### src/rtl/tgt_qstruct_sender.sv
// tgt_qstruct_sender: st_qstruct beats to per-slot DMA writes plus tail notify; define TGT_SENDER_STAT_EN for stat counters
module tgt_qstruct_sender #(
    parameter int QNUM_LOG   = 4,
    parameter int CTX_W      = 64,
    parameter int DESC_W     = 32,
    parameter int BUF_ADDR_W = 32,
    parameter int SLOT_LOG   = 7,
    parameter int WPTR_W     = 24
) (
    input  logic                  clk,
    input  logic                  rst_n,
    input  logic                  st_qstruct_valid,
    input  logic                  st_qstruct_last,
    input  logic [CTX_W-1:0]      st_qstruct_head_ctx,
    input  logic [DESC_W-1:0]     st_qstruct_head_desc,
    input  logic [BUF_ADDR_W-1:0] st_qstruct_buf_addr,
    output logic                  st_qstruct_ready,
    output logic                  dma_cmd_valid,
    output logic [31:0]           dma_cmd_dst,
    output logic [BUF_ADDR_W-1:0] dma_cmd_buf,
    output logic [SLOT_LOG:0]     dma_cmd_len,
    input  logic                  dma_cmd_ready,
    output logic                  ntfy_valid,
    output logic [QNUM_LOG-1:0]   ntfy_qnum,
    output logic [WPTR_W-1:0]     ntfy_wptr,
    input  logic                  ntfy_ready,
    input  logic                  wptr_clr_valid,
    input  logic [QNUM_LOG-1:0]   wptr_clr_qnum,
    output logic                  err_pulse
`ifdef TGT_SENDER_STAT_EN
    ,
    output logic [31:0]           stat_pkt_cnt,
    output logic [47:0]           stat_byte_cnt,
    output logic [15:0]           stat_err_cnt
`endif
);
    localparam int QN = 1 << QNUM_LOG;
    localparam int LEN_W = SLOT_LOG + 1;
    localparam logic [12:0] SLOT = 13'(1 << SLOT_LOG);
    typedef enum logic [1:0] {IDLE, BODY, NTFY} state_e;
    state_e                  state_q, state_d;
    logic [31:0]             base_q, base_d;
    logic [4:0]              rlog_q, rlog_d;
    logic [QNUM_LOG-1:0]     qnum_q, qnum_d;
    logic [12:0]             remain_q, remain_d;
    logic [WPTR_W-1:0]       ptr_q, ptr_d;
    logic [WPTR_W-1:0]       wptr_q [QN];
    logic                    cmd_valid_q, cmd_valid_d;
    logic [31:0]             cmd_dst_q, cmd_dst_d;
    logic [BUF_ADDR_W-1:0]   cmd_buf_q, cmd_buf_d;
    logic [LEN_W-1:0]        cmd_len_q, cmd_len_d;
    logic                    err_q, err_d;
    logic                    acc, first, has, nhs;
    logic [4:0]              ctx_rlog, cur_rlog;
    logic [QNUM_LOG-1:0]     ctx_qnum;
    logic [31:0]             cur_base;
    logic [12:0]             cur_remain, rem_next;
    logic [WPTR_W-1:0]       cur_ptr, mask, nptr;
    logic [LEN_W-1:0]        len;
    logic                    unused_bits;
    assign unused_bits = ^{st_qstruct_head_ctx[31:29], st_qstruct_head_ctx[23:QNUM_LOG], st_qstruct_head_desc[DESC_W-1:13]};
    assign ctx_qnum = st_qstruct_head_ctx[QNUM_LOG-1:0];
    // ring sizes below one slot are not meaningful, so the mask never drops under a slot
    assign ctx_rlog = (st_qstruct_head_ctx[28:24] < 5'(SLOT_LOG)) ? 5'(SLOT_LOG) : st_qstruct_head_ctx[28:24];
    assign st_qstruct_ready = (state_q != NTFY) & (~cmd_valid_q | dma_cmd_ready);
    assign acc   = st_qstruct_valid & st_qstruct_ready;
    assign first = state_q == IDLE;
    assign nhs   = (state_q == NTFY) & ntfy_ready;
    always_comb begin
        cur_base   = first ? st_qstruct_head_ctx[63:32] : base_q;
        cur_rlog   = first ? ctx_rlog : rlog_q;
        cur_remain = first ? st_qstruct_head_desc[12:0] : remain_q;
        cur_ptr    = first ? wptr_q[ctx_qnum] : ptr_q;
        has        = cur_remain != 13'd0;
        len        = (cur_remain >= SLOT) ? LEN_W'(SLOT) : cur_remain[LEN_W-1:0];
        rem_next   = cur_remain - 13'(len);
        mask       = ~({WPTR_W{1'b1}} << cur_rlog);
        nptr       = (cur_ptr + WPTR_W'(SLOT)) & mask;
    end
    always_comb begin
        state_d     = acc ? (st_qstruct_last ? NTFY : BODY) : (nhs ? IDLE : state_q);
        base_d      = (acc & first) ? st_qstruct_head_ctx[63:32] : base_q;
        rlog_d      = (acc & first) ? ctx_rlog : rlog_q;
        qnum_d      = (acc & first) ? ctx_qnum : qnum_q;
        remain_d    = acc ? rem_next : remain_q;
        ptr_d       = acc ? (has ? nptr : cur_ptr) : ptr_q;
        cmd_valid_d = (acc & has) | (cmd_valid_q & ~dma_cmd_ready);
        cmd_dst_d   = (acc & has) ? cur_base + 32'(cur_ptr) : cmd_dst_q;
        cmd_buf_d   = (acc & has) ? st_qstruct_buf_addr : cmd_buf_q;
        cmd_len_d   = (acc & has) ? len : cmd_len_q;
        err_d       = acc & (~has | (st_qstruct_last & (rem_next != 13'd0)));
    end
    always_ff @(posedge clk or negedge rst_n) begin
        if (!rst_n) begin
            state_q     <= IDLE;
            base_q      <= '0;
            rlog_q      <= '0;
            qnum_q      <= '0;
            remain_q    <= '0;
            ptr_q       <= '0;
            cmd_valid_q <= 1'b0;
            cmd_dst_q   <= '0;
            cmd_buf_q   <= '0;
            cmd_len_q   <= '0;
            err_q       <= 1'b0;
        end else begin
            state_q     <= state_d;
            base_q      <= base_d;
            rlog_q      <= rlog_d;
            qnum_q      <= qnum_d;
            remain_q    <= remain_d;
            ptr_q       <= ptr_d;
            cmd_valid_q <= cmd_valid_d;
            cmd_dst_q   <= cmd_dst_d;
            cmd_buf_q   <= cmd_buf_d;
            cmd_len_q   <= cmd_len_d;
            err_q       <= err_d;
        end
    end
    // a clear on the same queue as a commit overrides it
    always_ff @(posedge clk or negedge rst_n) begin
        if (!rst_n) begin
            for (int i = 0; i < QN; i++) wptr_q[i] <= '0;
        end else begin
            for (int i = 0; i < QN; i++)
                if (wptr_clr_valid && wptr_clr_qnum == QNUM_LOG'(i)) wptr_q[i] <= '0;
                else if (nhs && qnum_q == QNUM_LOG'(i)) wptr_q[i] <= ptr_q;
        end
    end
    assign dma_cmd_valid = cmd_valid_q;
    assign dma_cmd_dst   = cmd_dst_q;
    assign dma_cmd_buf   = cmd_buf_q;
    assign dma_cmd_len   = cmd_len_q;
    assign ntfy_valid    = state_q == NTFY;
    assign ntfy_qnum     = qnum_q;
    assign ntfy_wptr     = ptr_q;
    assign err_pulse     = err_q;
`ifdef TGT_SENDER_STAT_EN
    logic [31:0] pkt_cnt_q;
    logic [47:0] byte_cnt_q;
    logic [15:0] err_cnt_q;
    logic [48:0] byte_sum;
    assign byte_sum = {1'b0, byte_cnt_q} + 49'(cmd_len_q);
    always_ff @(posedge clk or negedge rst_n) begin
        if (!rst_n) begin
            pkt_cnt_q  <= '0;
            byte_cnt_q <= '0;
            err_cnt_q  <= '0;
        end else begin
            if (nhs && !(&pkt_cnt_q)) pkt_cnt_q <= pkt_cnt_q + 32'd1;
            if (cmd_valid_q && dma_cmd_ready) byte_cnt_q <= byte_sum[48] ? '1 : byte_sum[47:0];
            if (err_q && !(&err_cnt_q)) err_cnt_q <= err_cnt_q + 16'd1;
        end
    end
    assign stat_pkt_cnt  = pkt_cnt_q;
    assign stat_byte_cnt = byte_cnt_q;
    assign stat_err_cnt  = err_cnt_q;
`endif
endmodule
### config.mk
export PLATFORM = asap7
export DESIGN_NAME = tgt_qstruct_sender
export DESIGN_NICKNAME = d
export VERILOG_FILES = /design/src/rtl/tgt_qstruct_sender.sv
export SDC_FILE = /design/constraint.sdc
export NUM_CORES = 1
export LEC_CHECK = 0
export ABC_AREA = 1
export BUFFER_PORTS_ARGS = -buffer_cell BUFx3_ASAP7_75t_R
export CAP_MARGIN = 20
export CORE_ASPECT_RATIO = 0.7
export CORE_MARGIN = 1.2
export CORE_UTILIZATION = 45
export CORNER = TC
export CTS_CLUSTER_DIAMETER = 5
export DETAILED_ROUTE_END_ITERATION = 6
export HOLD_SLACK_MARGIN = 5.0
export PLACE_DENSITY = 0.67
export SYNTH_ARGS = -nofsm -noshare
export SYNTH_HDL_FRONTEND = slang
export SYNTH_SLANG_ARGS = --single-unit
### constraint.sdc
# times in ps, capacitances in fF
create_clock -name clk -period 725 [get_ports clk]
set_input_delay 36.25 -clock clk [delete_from_list [all_inputs] [get_ports clk]]
set_output_delay 36.25 -clock clk [all_outputs]
set_load 1 [all_outputs]
# [After elaboration in Yosys (flattened, before gate mapping)]
# Index checks and enable logic that the tools add are counted.
# W data, S select, Z words.
[op_classes] n_addsub=3 magnitude_cmp=3 n_eq_ne=32 n_shift=1 mux=45 bitwise_logic=17 n_reduce_logical=54
[ops] op="$mux W24" n=36
[ops] op="$bmux W24 S4" n=1
[ops] op="$eq A4 B4 Y1 const B" n=16
[ops] op="$reduce_bool A2 Y1" n=17
[ops] op="$add A32 B24 Y32" n=1
[ops] op="$eq A4 B3 Y1 const B" n=8
[ops] op="$logic_and A1 B1 Y1" n=32
[ops] op="$mux W32" n=1
[ops] op="$reduce_bool A13 Y1" n=2
[ops] op="$add A24 B8 Y24 const B" n=1
[ops] op="$and A24 B24 Y24" n=1
[ops] op="$not A24 Y24" n=1
[ops] op="$shl A24 B5 Y24 const A" n=1
[ops] op="$eq A4 B2 Y1 const B" n=4
[ops] op="$ge A13 B8 Y1 const B" n=1
[ops] op="$mux W13" n=1
[ops] op="$sub A13 B8 Y13" n=1
[ops] op="$mux W5" n=2
[ops] op="$and A1 B1 Y1" n=8
[ops] op="$eq A4 B1 Y1 const B" n=2
[ops] op="$logic_not A4 Y1" n=2
[ops] op="$mux W8" n=1
[ops] op="$mux W2" n=3
[ops] op="$ge A5 B5 Y1 const B" n=1
[ops] op="7 further kinds" n=11
[word_totals] regBits=538 in_bits=139 out_inout_bits=104 wordCells=182

# [Depth between registers and ports, before layout]
# Gate-level depths: netlist of run 1.
[logic_depth] ltp_word=9 mapped_depth=22 ltp_nobuf=19

# [Least setup slack after synthesis of run 1]
# No wires, ideal clock.
[synth_timing] kind="register to register" startpoint="register state_q[0]" endpoint="register cmd_dst_q[30], in the netlist dma_cmd_dst[30]" setup_ps=28.6 arrival_ps=432.3 required_time_ps=696.4 slack_ps=264.1 path_stages_with_launch=17 n_path_buf=2 synth_period_minus_slack_ps=460.9 cell_sequence="DFFASRHQNx1 AND2x2 BUFx6f INVx2 BUFx6f AOI21x1 AOI21x1 XNOR2x2 NOR2x1 NAND2x2 NOR2x1 NAND2x1 INVx1 OAI21x1 AOI21x1 NOR2x1 OAI21x1"
[synth_via] elab_chain_cells=4 word_cells_on_any_way=10 cone_classes="add/sub: 1; eq/ne: 1; mux: 3; bitwise: 3; reduce/logical: 2"
[synth_rtl] element="start, declared" line="41" text="state_e state_q, state_d;"
[synth_rtl] element="start signal, assigned" line="107" text="state_q <= state_d;"
[synth_rtl] element="parallel branches: the longest is 4 deep, another holds $add A32 B24 Y32"
[synth_rtl] element="end signal, assigned" line="114" text="cmd_dst_q <= cmd_dst_d;"
[synth_rtl] element="end, declared" line="49" text="logic [31:0] cmd_dst_q, cmd_dst_d;"
# Parallel ways; which one is timed is not known.
# A chain may end at the register's enable or synchronous reset.

# [Worst setup path in the final report of run 1]
[layout_timing] startpoint="register state_q[0]" endpoint="register ptr_q[13], in the netlist ntfy_wptr[13]"
[layout_via] elab_chain_cells=6 word_cells_on_any_way=13 cone_classes="add/sub: 1; eq/ne: 1; shift: 1; mux: 4; bitwise: 4; reduce/logical: 2"
[layout_rtl] element="parallel branches: the longest is 6 deep, another holds $add A24 B8 Y24"
[layout_rtl] element="end signal, assigned" line="112" text="ptr_q <= ptr_d;"
[layout_rtl] element="end, declared" line="46" text="logic [WPTR_W-1:0] ptr_q, ptr_d;"
# Parallel ways; which one is timed is not known.

==> flow_summary.html, run 1 <==
<table>
<tr><th>Metric</th><th>Value</th></tr>
<tr><th colspan="2">Clocking</th></tr>
<tr><td>Num CTS Buffers</td><td>60</td></tr>
<tr><td>Insertion delay of the later-clocked pin in the worst-skew pair</td><td>114 ps</td></tr>
<tr><td>Setup bufs post-CTS</td><td>0</td></tr>
<tr><td>Clock sink total</td><td>538</td></tr>
<tr><td>Level count of the clock H-tree</td><td>2</td></tr>
<tr><td>Hold_buf cts</td><td>325</td></tr>
<tr><td>CTS tree</td><td>done</td></tr>
<tr><td>Register clock-pin slew on the reported worst setup and hold paths</td><td>14 ps</td></tr>
<tr><td>Clk buf depth</td><td>3</td></tr>
<tr><td>Root Driver</td><td>BUFx8_ASAP7_75t_R</td></tr>
<tr><th colspan="2">Detailed routing</th></tr>
<tr><td>Final Routed Wirelength</td><td>12900 µm</td></tr>
<tr><td>Wire length on M4</td><td>1810 µm</td></tr>
<tr><td>Via Count</td><td>37.1k</td></tr>
<tr><td>Per-cell routed wire length</td><td>2.67 µm</td></tr>
<tr><td>Routed length on M3</td><td>5760 µm</td></tr>
<tr><td>Post-detailed-route via-to-cell ratio</td><td>7.71</td></tr>
<tr><td>Residual DRC</td><td>0</td></tr>
<tr><td>M2 wire length</td><td>4960 µm</td></tr>
<tr><td>Routed Antenna Nets</td><td>0</td></tr>
<tr><td>Drt pass-1 iters</td><td>5</td></tr>
<tr><td>Number of violations reported at the end of detailed-routing iteration 0</td><td>753</td></tr>
<tr><th colspan="2">Place</th></tr>
<tr><td>Number of port buffers</td><td>200</td></tr>
<tr><td>Instance area after placement</td><td>516 µm²</td></tr>
<tr><td>Pre-CTS worst setup slack</td><td>122 ps</td></tr>
<tr><td>Placed instance count</td><td>4371</td></tr>
<tr><td>Placer Congestion</td><td>0.597</td></tr>
<tr><td>Post-DP HPWL</td><td>8170 µm</td></tr>
<tr><th colspan="2">Setup path</th></tr>
<tr><td>Worst Setup End Kind</td><td>flip-flop</td></tr>
<tr><td>Ordered cell list for the critical path</td><td>AND2x2, INVx2, AO21x1, NOR2x1, AND4x1, NAND2x1, BUFx3, INVx1, OR3x1, NOR2x1, NAND2x1, XOR2x2, OAI22x1</td></tr>
<tr><td>Minimum setup slack among reg-to-reg paths</td><td>100 ps</td></tr>
<tr><td>Endpoint of the worst register-to-register path</td><td>ntfy_wptr[13]</td></tr>
<tr><td>Data arrival, critical path</td><td>697 ps</td></tr>
<tr><td>Max incr delay on CP</td><td>82 ps</td></tr>
<tr><td>FF-to-FF Start</td><td>state_q[0]</td></tr>
<tr><td>Cell at the slowest stage of the critical path</td><td>AND2x2_ASAP7_75t_R</td></tr>
<tr><td>Required time worst endpoint</td><td>797 ps</td></tr>
<tr><td>Worst-path fanout max</td><td>28</td></tr>
<tr><td>Setup crit start kind</td><td>flip-flop</td></tr>
<tr><td>Kind of critical path</td><td>reg -&gt; reg</td></tr>
<tr><td>Cells on worst reg2reg path</td><td>13</td></tr>
<tr><th colspan="2">GRT</th></tr>
<tr><td>Via count of the first global-routing pass</td><td>32.0k</td></tr>
<tr><td>Pin count of the biggest net entering global routing</td><td>152</td></tr>
<tr><td>Global-route wire length before repair</td><td>18900 µm</td></tr>
<tr><td>All-Layer GR Usage</td><td>12.1%</td></tr>
<tr><td>Overflow left after global routing</td><td>0</td></tr>
<tr><th colspan="2">Cells and area</th></tr>
<tr><td>Synthesis-to-finish area growth</td><td>17.2%</td></tr>
<tr><td>Antenna diode instance count</td><td>0</td></tr>
<tr><td>Fin cells</td><td>4813</td></tr>
<tr><td>Fin util</td><td>53.2%</td></tr>
<tr><td>Number of nets in the layout</td><td>4647</td></tr>
<tr><td>Fraction of layout cells with a size suffix above 1</td><td>19.0%</td></tr>
<tr><td>Design Area, Final</td><td>568 µm²</td></tr>
<tr><th colspan="2">Floorplanning</th></tr>
<tr><td>Total I/O pin count</td><td>243</td></tr>
<tr><td>Row count</td><td>101</td></tr>
<tr><td>Chip width</td><td>41.6 µm</td></tr>
<tr><td>Die Footprint</td><td>1240 µm²</td></tr>
<tr><td>Core area</td><td>1070 µm²</td></tr>
<tr><td>Die Span Y</td><td>29.9 µm</td></tr>
<tr><td>Initial Utilization</td><td>45.4%</td></tr>
<tr><th colspan="2">Synth</th></tr>
<tr><td>Area share of the leading cell type in the synthesized netlist</td><td>42.1%</td></tr>
<tr><td>Ranking of synthesized cells by area</td><td>DFFASRHQNx1_ASAP7_75t_R (42%), AO22x1_ASAP7_75t_R (11%), NAND2x1_ASAP7_75t_R (6.3%), AOI21x1_ASAP7_75t_R (6.1%), INVx1_ASAP7_75t_R (6.0%)</td></tr>
<tr><td>Post-synth top area cell</td><td>DFFASRHQNx1_ASAP7_75t_R</td></tr>
<tr><td>Proportion of synthesized chip area in sequential cells</td><td>42.1%</td></tr>
<tr><td>Post-Syn Area per Cell</td><td>0.136 µm²</td></tr>
<tr><td>Number of instances in the synthesized netlist</td><td>3575</td></tr>
<tr><td>Synth warnings</td><td>1</td></tr>
<tr><td>#FFs+latches synth</td><td>538</td></tr>
<tr><td>Yosys cell types</td><td>40</td></tr>
<tr><td>Mapped Area</td><td>485 µm²</td></tr>
<tr><th colspan="2">Timing</th></tr>
<tr><td>Normalized max-slew margin</td><td>1.66%</td></tr>
<tr><td>Clock period minus final worst setup slack</td><td>625 ps</td></tr>
<tr><td>Pins Over Slew Limit</td><td>0</td></tr>
<tr><td>Final count of negative-setup-slack endpoints</td><td>0</td></tr>
<tr><td>Period utilisation layout</td><td>86.3%</td></tr>
<tr><td>Clock Skew</td><td>18.9 ps</td></tr>
<tr><td>Worst slew pin tran</td><td>315 ps</td></tr>
<tr><td>Highest clock rate</td><td>1600 MHz</td></tr>
<tr><td>Setup TNS</td><td>0 ps</td></tr>
<tr><td>Final hold vios</td><td>0</td></tr>
<tr><td>Final worst slack</td><td>99.7 ps</td></tr>
<tr><td>Unrepaired setup endpoints after global routing</td><td>false</td></tr>
<tr><th colspan="2">Pwr</th></tr>
<tr><td>Power density over the cells</td><td>7290 nW/µm²</td></tr>
<tr><td>Highest ir drop seen on vdd</td><td>3.88 mV</td></tr>
<tr><td>Static leakage</td><td>384 nW</td></tr>
<tr><th colspan="2">Hold path</th></tr>
<tr><td>Terminating pin of the worst hold path</td><td>base_q[6]</td></tr>
<tr><td>Type of the most critical hold path</td><td>in -&gt; reg</td></tr>
<tr><td>WHS Path Cells</td><td>6</td></tr>
<tr><td>Start point of the worst min-delay path</td><td>st_qstruct_head_ctx[38]</td></tr>
<tr><th colspan="2">Status</th></tr>
<tr><td>Outcome</td><td>finished, final reports clean</td></tr>
<tr><th colspan="2">Run</th></tr>
<tr><td>Maximum capacitance violations</td><td>0</td></tr>
</table>
-- cell type report --
type | instances | area [µm²]
fillers | 5416 | 500
multi-input cells | 2141 | 230
flip-flops and latches | 538 | 204
repair buffers | 561 | 46.7
inverters | 668 | 29.5
tie cells | 538 | 23.5
clock buffers | 80 | 22.2
well taps | 253 | 7.38
clock inverters | 34 | 5.26
-- flip-flops by register name (all words and copies together) (netlist names) --
| name | count |
|---|---|
| wptr_q | 384 |
| base_q | 32 |
| dma_cmd_buf | 32 |
| dma_cmd_dst | 32 |
| ntfy_wptr | 24 |
| remain_q | 13 |
| dma_cmd_len | 8 |
| rlog_q | 5 |
| ntfy_qnum | 4 |
| state_q | 2 |
| dma_cmd_valid | 1 |
| err_pulse | 1 |
-- cell usage in the layout (no fill, tap or decap), types with 8 or more instances in the layout --
| cell type | instances |
|---|---|
| AND2x2_ASAP7_75t_R | 63 |
| AND3x1_ASAP7_75t_R | 85 |
| AO21x1_ASAP7_75t_R | 264 |
| AO22x1_ASAP7_75t_R | 391 |
| AO32x1_ASAP7_75t_R | 12 |
| AOI211x1_ASAP7_75t_R | 40 |
| AOI21x1_ASAP7_75t_R | 254 |
| BUFx10_ASAP7_75t_R | 15 |
| BUFx16f_ASAP7_75t_R | 56 |
| BUFx2_ASAP7_75t_R | 328 |
| BUFx3_ASAP7_75t_R | 212 |
| BUFx6f_ASAP7_75t_R | 14 |
| BUFx8_ASAP7_75t_R | 12 |
| DFFASRHQNx1_ASAP7_75t_R | 538 |
| INVx1_ASAP7_75t_R | 660 |
| INVx3_ASAP7_75t_R | 12 |
| NAND2x1_ASAP7_75t_R | 348 |
| NAND2x2_ASAP7_75t_R | 10 |
| NAND3x1_ASAP7_75t_R | 9 |
| NOR2x1_ASAP7_75t_R | 328 |
| NOR2x2_ASAP7_75t_R | 8 |
| NOR3x1_ASAP7_75t_R | 9 |
| OA21x2_ASAP7_75t_R | 38 |
| OAI21x1_ASAP7_75t_R | 188 |
| OR3x1_ASAP7_75t_R | 10 |
| TIEHIx1_ASAP7_75t_R | 538 |
| XNOR2x2_ASAP7_75t_R | 16 |
| XOR2x2_ASAP7_75t_R | 46 |
-- cells in the mapped netlist, drive strengths merged --
| cell | number |
|---|---|
| NOR3 | 9 |
| AO32 | 12 |
| NOR2 | 336 |
| AND2 | 63 |
| AO22 | 391 |
| INV | 668 |
| OA211 | 1 |
| AO221 | 3 |
| TIEHI | 1 |
| OAI22 | 7 |
| OA21 | 38 |
| OR3 | 10 |
| AO21 | 264 |
| NAND2 | 358 |
| AOI211 | 40 |
| AND3 | 85 |
| XOR2 | 46 |
| OAI21 | 188 |
| AO31 | 1 |
| BUF | 227 |
| OR2 | 2 |
| AND5 | 1 |
| AOI21 | 254 |
| AOI22 | 1 |
| XNOR2 | 16 |
| AND4 | 4 |
| NAND3 | 9 |
| OR4 | 2 |
| DFFASRHQN | 538 |
-- worst max path at each step --
| stage | from | to | slack (ps) | cells after the start |
|---|---|---|---|---|
| floorplan | state_q[0] | dma_cmd_dst[30] | 264 | 16 |
| global route | state_q[0] | ntfy_wptr[13] | 82 | 13 |
| CTS | state_q[0] | ntfy_wptr[13] | 106 | 13 |
| detailed placement | st_qstruct_head_ctx[0] | dma_cmd_dst[19] | 122 | 19 |
| global placement | st_qstruct_head_ctx[0] | dma_cmd_dst[19] | 127 | 19 |
| finish | state_q[0] | ntfy_wptr[13] | 100 | 13 |
-- worst max-delay path: cells and delay by family, from the launching register on --
kind	cells	cell delay, ps
AO/OA/AOI/OAI	2	53
XOR/XNOR	1	32
AND/OR/NAND/NOR	7	244
buffers and inverters	3	165
flip-flops	1	79
-- metal layers --
metal	global-route usage, %	vias to the layer above
M7	0	-
M6	0.0918	2
M5	1.88	6
M4	3.62	325
M3	22.4	2974
M2	31.5	20800
M1	-	13000
-- cell families after synthesis --
family / count (synthesis) / share of synthesized area (%)
and+or+nand+nor: 879 / 16.4
buffers and inverters: 895 / 10.6
AOI/OAI and AO/OA: 1200 / 28.9
DFF: 538 / 42.1
xor gates and xnor gates: 62 / 2.05
other: 1 / 0.00902
-- through the flow --
step                hold WS [ps]  power [mW]
detailed placement          56.9        2.93
floorplan                   15.1        2.58
global placement            56.1        2.92
finish                      12.3        4.14
CTS                         5.06        4.12
global route                6.76        4.27
-- power breakdown --
part           total, mW  internal (mW)  switching, mW
sequential          1.00          0.895          0.107
combinational       2.03          0.809           1.22
clock               1.11          0.672          0.435
total               4.14           2.38           1.76
No activity file was read; power rests on OpenSTA's default activity.
==> run 2, diff against run 1 <==
- ABC_AREA: 1 -> unset
==> run 2 against run 1 <==
  * Worst setup slack better by 9.1 ps
  * Synthesized cell count down 22%
  * First-iteration DRC count up 44%
  * Critical path depth unchanged
  * Sequential share of layout area up 3.7 points
  * Non-clock buffer count up 45
  * Global-route usage up 0.83 points
  * Area after synthesis down 11%
  * Power up 8.6%
  * Combinational power down 3%
  * Critical endpoint is now dma_cmd_dst[26]
==> flow_summary.html, run 2 <==
<table>
<tr><th>Metric</th><th>Value</th></tr>
<tr><th colspan="2">Detailed routing</th></tr>
<tr><td>Routed Antenna Nets</td><td>0</td></tr>
<tr><td>Via Count</td><td>34.1k</td></tr>
<tr><td>Post-detailed-route via-to-cell ratio</td><td>8.51</td></tr>
<tr><td>Residual DRC</td><td>0</td></tr>
<tr><td>Per-cell routed wire length</td><td>3.09 µm</td></tr>
<tr><td>Final Routed Wirelength</td><td>12300 µm</td></tr>
<tr><td>Number of violations reported at the end of detailed-routing iteration 0</td><td>1083</td></tr>
<tr><td>Drt pass-1 iters</td><td>4</td></tr>
<tr><th colspan="2">Timing</th></tr>
<tr><td>Setup TNS</td><td>0 ps</td></tr>
<tr><td>Normalized max-slew margin</td><td>0.603%</td></tr>
<tr><td>Final worst slack</td><td>109 ps</td></tr>
<tr><td>Worst slew pin tran</td><td>318 ps</td></tr>
<tr><td>Final hold vios</td><td>0</td></tr>
<tr><td>Clock period minus final worst setup slack</td><td>616 ps</td></tr>
<tr><td>Period utilisation layout</td><td>85.0%</td></tr>
<tr><td>Clock Skew</td><td>11.5 ps</td></tr>
<tr><td>Pins Over Slew Limit</td><td>0</td></tr>
<tr><td>Highest clock rate</td><td>1620 MHz</td></tr>
<tr><td>Final count of negative-setup-slack endpoints</td><td>0</td></tr>
<tr><td>Unrepaired setup endpoints after global routing</td><td>false</td></tr>
<tr><th colspan="2">Pwr</th></tr>
<tr><td>Static leakage</td><td>342 nW</td></tr>
<tr><td>Combinational Power Share</td><td>43.8%</td></tr>
<tr><td>Sequential Power Share</td><td>34.3%</td></tr>
<tr><td>Highest ir drop seen on vdd</td><td>3.32 mV</td></tr>
<tr><td>Clock network fraction of total power</td><td>21.9%</td></tr>
<tr><td>Net switching component of the power</td><td>1.71 mW</td></tr>
<tr><td>Switching fraction of total power</td><td>38.1%</td></tr>
<tr><td>Internal Pwr Total</td><td>2.78 mW</td></tr>
<tr><td>Power density over the cells</td><td>8720 nW/µm²</td></tr>
<tr><th colspan="2">Floorplanning</th></tr>
<tr><td>Total I/O pin count</td><td>243</td></tr>
<tr><td>Die Footprint</td><td>1120 µm²</td></tr>
<tr><td>Chip width</td><td>39.4 µm</td></tr>
<tr><td>Die Span Y</td><td>28.3 µm</td></tr>
<tr><td>Row count</td><td>95</td></tr>
<tr><td>Core area</td><td>949 µm²</td></tr>
<tr><td>Initial Utilization</td><td>45.6%</td></tr>
<tr><th colspan="2">Synth</th></tr>
<tr><td>Largest family of logic cells by synthesized area</td><td>compound AO/OA/AOI/OAI gates</td></tr>
<tr><td>Simple-gate portion of the synthesized area</td><td>15.0%</td></tr>
<tr><td>Proportion of synthesized chip area in sequential cells</td><td>47.2%</td></tr>
<tr><td>Top-count cell post-synth</td><td>DFFASRHQNx1_ASAP7_75t_R</td></tr>
<tr><td>Post-synth top area cell</td><td>DFFASRHQNx1_ASAP7_75t_R</td></tr>
<tr><td>Synth Flop Type</td><td>DFFASRHQNx1_ASAP7_75t_R</td></tr>
<tr><td>Share of the synthesized area in compound gates (AO/OA/AOI/OAI)</td><td>28.0%</td></tr>
<tr><td>Post-Syn Area per Cell</td><td>0.154 µm²</td></tr>
<tr><td>Share of the synthesized netlist area taken by xor and xnor gates</td><td>1.97%</td></tr>
<tr><td>Asr flop ratio synth</td><td>100%</td></tr>
<tr><td>Area share of fa/ha/maj cells after synthesis</td><td>0.546%</td></tr>
<tr><td>Synth warnings</td><td>1</td></tr>
<tr><td>Ranking of synthesized cells by area</td><td>DFFASRHQNx1_ASAP7_75t_R (47%), OAI22x1_ASAP7_75t_R (13%), NAND2x1_ASAP7_75t_R (5.8%), BUFx2_ASAP7_75t_R (4.4%), AO21x1_ASAP7_75t_R (4.2%)</td></tr>
<tr><td>Area share of the leading cell type in the synthesized netlist</td><td>47.2%</td></tr>
<tr><td>Mapped Area</td><td>432 µm²</td></tr>
<tr><td>Yosys cell types</td><td>45</td></tr>
<tr><td>Most instantiated cells after synthesis</td><td>DFFASRHQNx1_ASAP7_75t_R (538), OAI22x1_ASAP7_75t_R (396), NAND2x1_ASAP7_75t_R (285)</td></tr>
<tr><td>Number of instances in the synthesized netlist</td><td>2805</td></tr>
<tr><td>#FFs+latches synth</td><td>538</td></tr>
<tr><th colspan="2">Clocking</th></tr>
<tr><td>Level count of the clock H-tree</td><td>2</td></tr>
<tr><td>Setup bufs post-CTS</td><td>0</td></tr>
<tr><td>Clk buf depth</td><td>3</td></tr>
<tr><td>Insertion delay of the later-clocked pin in the worst-skew pair</td><td>106 ps</td></tr>
<tr><td>CTS tree</td><td>done</td></tr>
<tr><td>Num CTS Buffers</td><td>53</td></tr>
<tr><td>Register clock-pin slew on the reported worst setup and hold paths</td><td>13 ps</td></tr>
<tr><td>Root Driver</td><td>BUFx8_ASAP7_75t_R</td></tr>
<tr><td>Clock sink total</td><td>538</td></tr>
<tr><th colspan="2">Place</th></tr>
<tr><td>Number of port buffers</td><td>200</td></tr>
<tr><td>Pre-CTS worst setup slack</td><td>80.8 ps</td></tr>
<tr><td>Post-DP HPWL</td><td>8290 µm</td></tr>
<tr><td>Instance area after placement</td><td>470 µm²</td></tr>
<tr><td>Placer Congestion</td><td>0.612</td></tr>
<tr><th colspan="2">Status</th></tr>
<tr><td>Outcome</td><td>finished, final reports clean</td></tr>
<tr><th colspan="2">Setup path</th></tr>
<tr><td>CP dominant cell by count</td><td>BUFx3_ASAP7_75t_R</td></tr>
<tr><td>Worst-path fanout max</td><td>39</td></tr>
<tr><td>Cell at the slowest stage of the critical path</td><td>BUFx3_ASAP7_75t_R</td></tr>
<tr><td>Ordered cell list for the critical path</td><td>BUFx3, AND2x2, BUFx3, NOR2x1, AO32x1, OA221x2, MAJx2, AO31x2, AO21x1, AO21x2, AO221x1, XOR2x2, OA21x2</td></tr>
<tr><td>Setup crit start kind</td><td>flip-flop</td></tr>
<tr><td>Kind of critical path</td><td>reg -&gt; reg</td></tr>
<tr><td>Data arrival, critical path</td><td>700 ps</td></tr>
<tr><td>Worst Setup End Kind</td><td>flip-flop</td></tr>
<tr><td>Required time worst endpoint</td><td>809 ps</td></tr>
<tr><td>Max incr delay on CP</td><td>68 ps</td></tr>
<tr><td>Cell family with the largest share of critical-path delay</td><td>compound AO/OA/AOI/OAI gates</td></tr>
<tr><td>Minimum setup slack among reg-to-reg paths</td><td>109 ps</td></tr>
<tr><td>CP bufs+invs</td><td>2</td></tr>
<tr><th colspan="2">GRT</th></tr>
<tr><td>Overflow left after global routing</td><td>0</td></tr>
<tr><td>Global-route wire length before repair</td><td>17900 µm</td></tr>
<tr><td>Via count of the first global-routing pass</td><td>28.9k</td></tr>
<tr><td>Pin count of the biggest net entering global routing</td><td>117</td></tr>
<tr><td>All-Layer GR Usage</td><td>12.9%</td></tr>
<tr><th colspan="2">Cells and area</th></tr>
<tr><td>Antenna diode instance count</td><td>0</td></tr>
<tr><td>Design Area, Final</td><td>515 µm²</td></tr>
<tr><td>Number of flip-flops under the largest register name</td><td>384</td></tr>
<tr><td>Fraction of layout cells with a size suffix above 1</td><td>29.6%</td></tr>
<tr><td>Top reg by flops</td><td>wptr_q</td></tr>
<tr><td>Synthesis-to-finish area growth</td><td>19.1%</td></tr>
<tr><td>Number of nets in the layout</td><td>3858</td></tr>
<tr><td>Most frequent cells in the layout</td><td>DFFASRHQNx1_ASAP7_75t_R (538), TIEHIx1_ASAP7_75t_R (538), OAI22x1_ASAP7_75t_R (396)</td></tr>
<tr><th colspan="2">Run</th></tr>
<tr><td>Maximum capacitance violations</td><td>0</td></tr>
<tr><th colspan="2">Hold path</th></tr>
<tr><td>Type of the most critical hold path</td><td>in -&gt; reg</td></tr>
</table>
==> run 2: stage by stage <==
step / utilization, % / total power, mW / hold slack (ps) / cells
after detailed placement: 49.5 / 3.43 / 56.4 / 3604
final: 54.3 / 4.49 / 11.9 / 4000
after CTS: 54.3 / 4.47 / 5.20 / 3999
after global routing: 54.3 / 4.62 / 5.48 / 4000
after floorplan: - / 3.06 / 15.1 / 3342
after global placement: 49.5 / 3.41 / 56.0 / 3604
==> run 2: area by class of cell <==
cell class,count,area (µm²)
fillers,4708,434
flip-flops and latches,538,204
tie cells,538,23.5
inverters,232,10.2
well taps,238,6.94
multi-input cells,1750,197
clock inverters,29,4.01
clock buffers,69,19.1
repair buffers,606,50.3
==> run 2: what timing repair did <==
| item | 4_1_cts | 5_1_grt |
|---|---|---|
| endpoints found under the hold margin | 197 | 1 |
| endpoints found under the setup margin | 0 | 0 |
| hold buffers | 297 | 1 |
==> run 2: worst min-delay path: stages <==
cell and delay [ps]:
BUFx2_ASAP7_75t_R 15, BUFx3_ASAP7_75t_R 20, BUFx2_ASAP7_75t_R 20, AO21x1_ASAP7_75t_R 20
BUFx2_ASAP7_75t_R 18
==> run 2: logic make-up after synthesis <==
kind of cell    after synthesis
buf+inv                     516
other cells                   1
simple gates                725
compound gates              954
fa+ha+maj                    18
xor+xnor                     53
flops                       538
==> run 2: layer usage <==
metal | global-route usage, % | vias up | wire length, µm
M1 | - | 11300 | -
M2 | 34.2 | 19200 | 4450
M3 | 22.5 | 3213 | 5240
M4 | 5.66 | 318 | 2360
M5 | 1.69 | 5 | 290
M6 | 0 | 0 | 9
M7 | 0 | - | 0
==> run 2: path summary, 6_finish.rpt <==
path	from	to	cells past startpoint
worst max-delay path	state_q[1]	dma_cmd_dst[26]	13
min in group asynchronous	rst_n	wptr_q[173]	6
worst min register to register	wptr_q[332]	wptr_q[332]	1
max in group asynchronous	rst_n	remain_q[1]	6
worst max register to register	state_q[1]	dma_cmd_dst[26]	13
worst min-delay path	st_qstruct_head_ctx[38]	base_q[6]	5
==> run 2: power groups by stage <==
stage	clock network, mW	registers, mW	logic (mW)
3_5_place_dp	0	1.55	1.87
4_1_cts	0.983	1.54	1.95
6_report	0.985	1.54	1.97
2_1_floorplan	0	1.51	1.55
3_3_place_gp	0	1.55	1.86
5_1_grt	1.02	1.56	2.05
==> run 3, diff against run 2 <==
- ABC_AREA: unset -> 1
- clock period: 725 -> 640 ps (I/O delays scaled with it)
==> run 3 against run 2 <==
  * Routed wire length is 4.7% higher
  * Critical path type unchanged
  * Largest cell class is now multi-input gates
  * Hold slack better by 2.1 ps
  * Via count is 10% higher
  * First-iteration DRC count fell by 27%
  * Sequential power fell by 27%
  * Non-clock buffer count fell by 3
  * Clock-buffer cell count increased by 1
==> flow_summary.html, run 3 (synthesis gave the netlist of run 1 again) <==
<table>
<tr><th>Metric</th><th>Value</th></tr>
<tr><th colspan="2">Cells and area</th></tr>
<tr><td>Number of flip-flops under the largest register name</td><td>384</td></tr>
<tr><td>Number of nets in the layout</td><td>4690</td></tr>
<tr><td>Most frequent cells in the layout</td><td>INVx1_ASAP7_75t_R (660), DFFASRHQNx1_ASAP7_75t_R (538), TIEHIx1_ASAP7_75t_R (538)</td></tr>
<tr><td>Fraction of layout cells with a size suffix above 1</td><td>19.8%</td></tr>
<tr><td>Antenna diode instance count</td><td>0</td></tr>
<tr><td>Synthesis-to-finish area growth</td><td>18.3%</td></tr>
<tr><td>Top reg by flops</td><td>wptr_q</td></tr>
<tr><td>Leading cell type in the layout, fill and taps excluded</td><td>INVx1_ASAP7_75t_R</td></tr>
<tr><td>Design Area, Final</td><td>573 µm²</td></tr>
<tr><th colspan="2">Hold path</th></tr>
<tr><td>Type of the most critical hold path</td><td>in -&gt; reg</td></tr>
<tr><td>WHS Path Cells</td><td>6</td></tr>
<tr><td>Start point of the worst min-delay path</td><td>st_qstruct_head_ctx[63]</td></tr>
<tr><th colspan="2">Floorplanning</th></tr>
<tr><td>Die Span Y</td><td>29.9 µm</td></tr>
<tr><td>Chip width</td><td>41.6 µm</td></tr>
<tr><td>Total I/O pin count</td><td>243</td></tr>
<tr><td>Row count</td><td>101</td></tr>
<tr><td>Initial Utilization</td><td>45.4%</td></tr>
<tr><td>Core area</td><td>1070 µm²</td></tr>
<tr><td>Die Footprint</td><td>1240 µm²</td></tr>
<tr><th colspan="2">Timing</th></tr>
<tr><td>Clock Skew</td><td>16.6 ps</td></tr>
<tr><td>Setup TNS</td><td>0 ps</td></tr>
<tr><td>Worst slew pin tran</td><td>253 ps</td></tr>
<tr><td>Normalized max-slew margin</td><td>21.0%</td></tr>
<tr><td>Final count of negative-setup-slack endpoints</td><td>0</td></tr>
<tr><td>Highest clock rate</td><td>1680 MHz</td></tr>
<tr><td>Final hold vios</td><td>0</td></tr>
<tr><td>Pins Over Slew Limit</td><td>0</td></tr>
<tr><td>Unrepaired setup endpoints after global routing</td><td>false</td></tr>
<tr><td>Clock period minus final worst setup slack</td><td>596 ps</td></tr>
<tr><td>Period utilisation layout</td><td>93.2%</td></tr>
<tr><th colspan="2">Detailed routing</th></tr>
<tr><td>Routed Antenna Nets</td><td>0</td></tr>
<tr><td>Per-cell routed wire length</td><td>2.66 µm</td></tr>
<tr><td>Via Count</td><td>37.6k</td></tr>
<tr><td>Drt pass-1 iters</td><td>4</td></tr>
<tr><td>Final Routed Wirelength</td><td>12900 µm</td></tr>
<tr><td>Post-detailed-route via-to-cell ratio</td><td>7.75</td></tr>
<tr><td>Number of violations reported at the end of detailed-routing iteration 0</td><td>796</td></tr>
<tr><td>Residual DRC</td><td>0</td></tr>
<tr><th colspan="2">Pwr</th></tr>
<tr><td>Clock network fraction of total power</td><td>27.0%</td></tr>
<tr><td>Switching fraction of total power</td><td>43.4%</td></tr>
<tr><td>Net switching component of the power</td><td>2.05 mW</td></tr>
<tr><td>Static leakage</td><td>388 nW</td></tr>
<tr><td>Combinational Power Share</td><td>49.0%</td></tr>
<tr><td>Power density over the cells</td><td>8250 nW/µm²</td></tr>
<tr><td>Internal Pwr Total</td><td>2.68 mW</td></tr>
<tr><td>Highest ir drop seen on vdd</td><td>4.30 mV</td></tr>
<tr><td>Sequential Power Share</td><td>24.0%</td></tr>
<tr><th colspan="2">Place</th></tr>
<tr><td>Instance area after placement</td><td>518 µm²</td></tr>
<tr><td>Placer Congestion</td><td>0.604</td></tr>
<tr><td>Number of port buffers</td><td>200</td></tr>
<tr><td>Post-DP HPWL</td><td>8380 µm</td></tr>
<tr><th colspan="2">Clocking</th></tr>
<tr><td>Clock sink total</td><td>538</td></tr>
<tr><td>Clk buf depth</td><td>3</td></tr>
<tr><td>Register clock-pin slew on the reported worst setup and hold paths</td><td>15 ps</td></tr>
<tr><td>Num CTS Buffers</td><td>61</td></tr>
<tr><td>Level count of the clock H-tree</td><td>2</td></tr>
<tr><td>Root Driver</td><td>BUFx8_ASAP7_75t_R</td></tr>
<tr><td>Insertion delay of the later-clocked pin in the worst-skew pair</td><td>113 ps</td></tr>
<tr><td>CTS tree</td><td>done</td></tr>
<tr><th colspan="2">GRT</th></tr>
<tr><td>All-Layer GR Usage</td><td>12.2%</td></tr>
<tr><td>Via count of the first global-routing pass</td><td>32.2k</td></tr>
<tr><td>Global-route wire length before repair</td><td>19100 µm</td></tr>
<tr><td>Pin count of the biggest net entering global routing</td><td>126</td></tr>
<tr><td>Overflow left after global routing</td><td>0</td></tr>
<tr><th colspan="2">Run</th></tr>
<tr><td>Maximum capacitance violations</td><td>0</td></tr>
<tr><th colspan="2">Setup path</th></tr>
<tr><td>Capture point of the critical path</td><td>ntfy_wptr[20]</td></tr>
<tr><td>Worst Setup End Kind</td><td>flip-flop</td></tr>
<tr><td>Minimum setup slack among reg-to-reg paths</td><td>44 ps</td></tr>
<tr><td>Cells on worst reg2reg path</td><td>14</td></tr>
<tr><td>Startpoint of the worst setup timing path</td><td>state_q[0]</td></tr>
<tr><td>Data arrival, critical path</td><td>670 ps</td></tr>
<tr><td>Endpoint of the worst register-to-register path</td><td>ntfy_wptr[20]</td></tr>
<tr><td>Required time worst endpoint</td><td>713 ps</td></tr>
<tr><td>Worst-path fanout max</td><td>16</td></tr>
<tr><td>Setup crit start kind</td><td>flip-flop</td></tr>
<tr><td>FF-to-FF Start</td><td>state_q[0]</td></tr>
<tr><td>Kind of critical path</td><td>reg -&gt; reg</td></tr>
<tr><th colspan="2">Status</th></tr>
<tr><td>Outcome</td><td>finished, final reports clean</td></tr>
</table>
run 3: worst min path at each step:
stage,to
2_1_floorplan,base_q[0]
3_3_place_gp,wptr_q[126]
3_5_place_dp,wptr_q[126]
4_1_cts,base_q[0]
5_1_grt,base_q[31]
6_report,base_q[31]
run 3: power by group through the flow:
| stage | clock (mW) | combinational, mW | sequential, mW |
|---|---|---|---|
| 6_report | 1.28 | 2.32 | 1.13 |
| 5_1_grt | 1.32 | 2.42 | 1.15 |
| 4_1_cts | 1.28 | 2.29 | 1.13 |
| 3_5_place_dp | 0 | 2.19 | 1.15 |
| 3_3_place_gp | 0 | 2.18 | 1.14 |
| 2_1_floorplan | 0 | 1.80 | 1.13 |
run 3: timing repair:
item	4_1_cts	5_1_grt
hold buffers	349	1
setup buffers	0	0
endpoints found under the hold margin	298	1
run 3: metal layers:
metal | vias to the layer above | track usage [%] | wire [µm]
M1 | 13100 | - | -
M2 | 21200 | 31.8 | 5010
M3 | 2974 | 22.8 | 5810
M4 | 316 | 3.37 | 1770
M5 | 0 | 1.96 | 334
M6 | 0 | 0 | 0
M7 | - | 0 | 0
run 3: per-stage QoR:
step                hold slack, ps  utilization [%]  setup WS, ps  total power [mW]  std cells
floorplan                     10.8                -           179              2.93       4112
detailed placement            47.8             48.5          67.8              3.33       4390
finish                        14.0             53.7          43.8              4.73       4857
global placement              46.7             48.5          73.1              3.32       4390
CTS                           5.21             53.7          56.9              4.71       4855
global route                  6.22             53.7          25.1              4.89       4857
run 3: critical path: stages, from the launching register on:
cell and delay (ps):
DFFASRHQNx1_ASAP7_75t_R 79, AND2x2_ASAP7_75t_R 61, BUFx3_ASAP7_75t_R 51, NOR2x1_ASAP7_75t_R 16, AO21x1_ASAP7_75t_R 32, INVx1_ASAP7_75t_R 16
AND3x1_ASAP7_75t_R 34, AND2x2_ASAP7_75t_R 35, NAND2x1_ASAP7_75t_R 40, NAND2x1_ASAP7_75t_R 40, AND2x2_ASAP7_75t_R 32, INVx1_ASAP7_75t_R 31
AO21x1_ASAP7_75t_R 36, AO21x1_ASAP7_75t_R 28, OAI22x1_ASAP7_75t_R 15
run 3: final cells by class:
class | count | area [µm²]
multi-input combinational | 2141 | 230
tap | 253 | 7.38
clock buffer | 70 | 20.6
sequential | 538 | 204
inverter | 668 | 29.5
tie | 538 | 23.5
timing repair buffer | 603 | 50.0
fill | 5455 | 494
clock inverter | 46 | 8.81
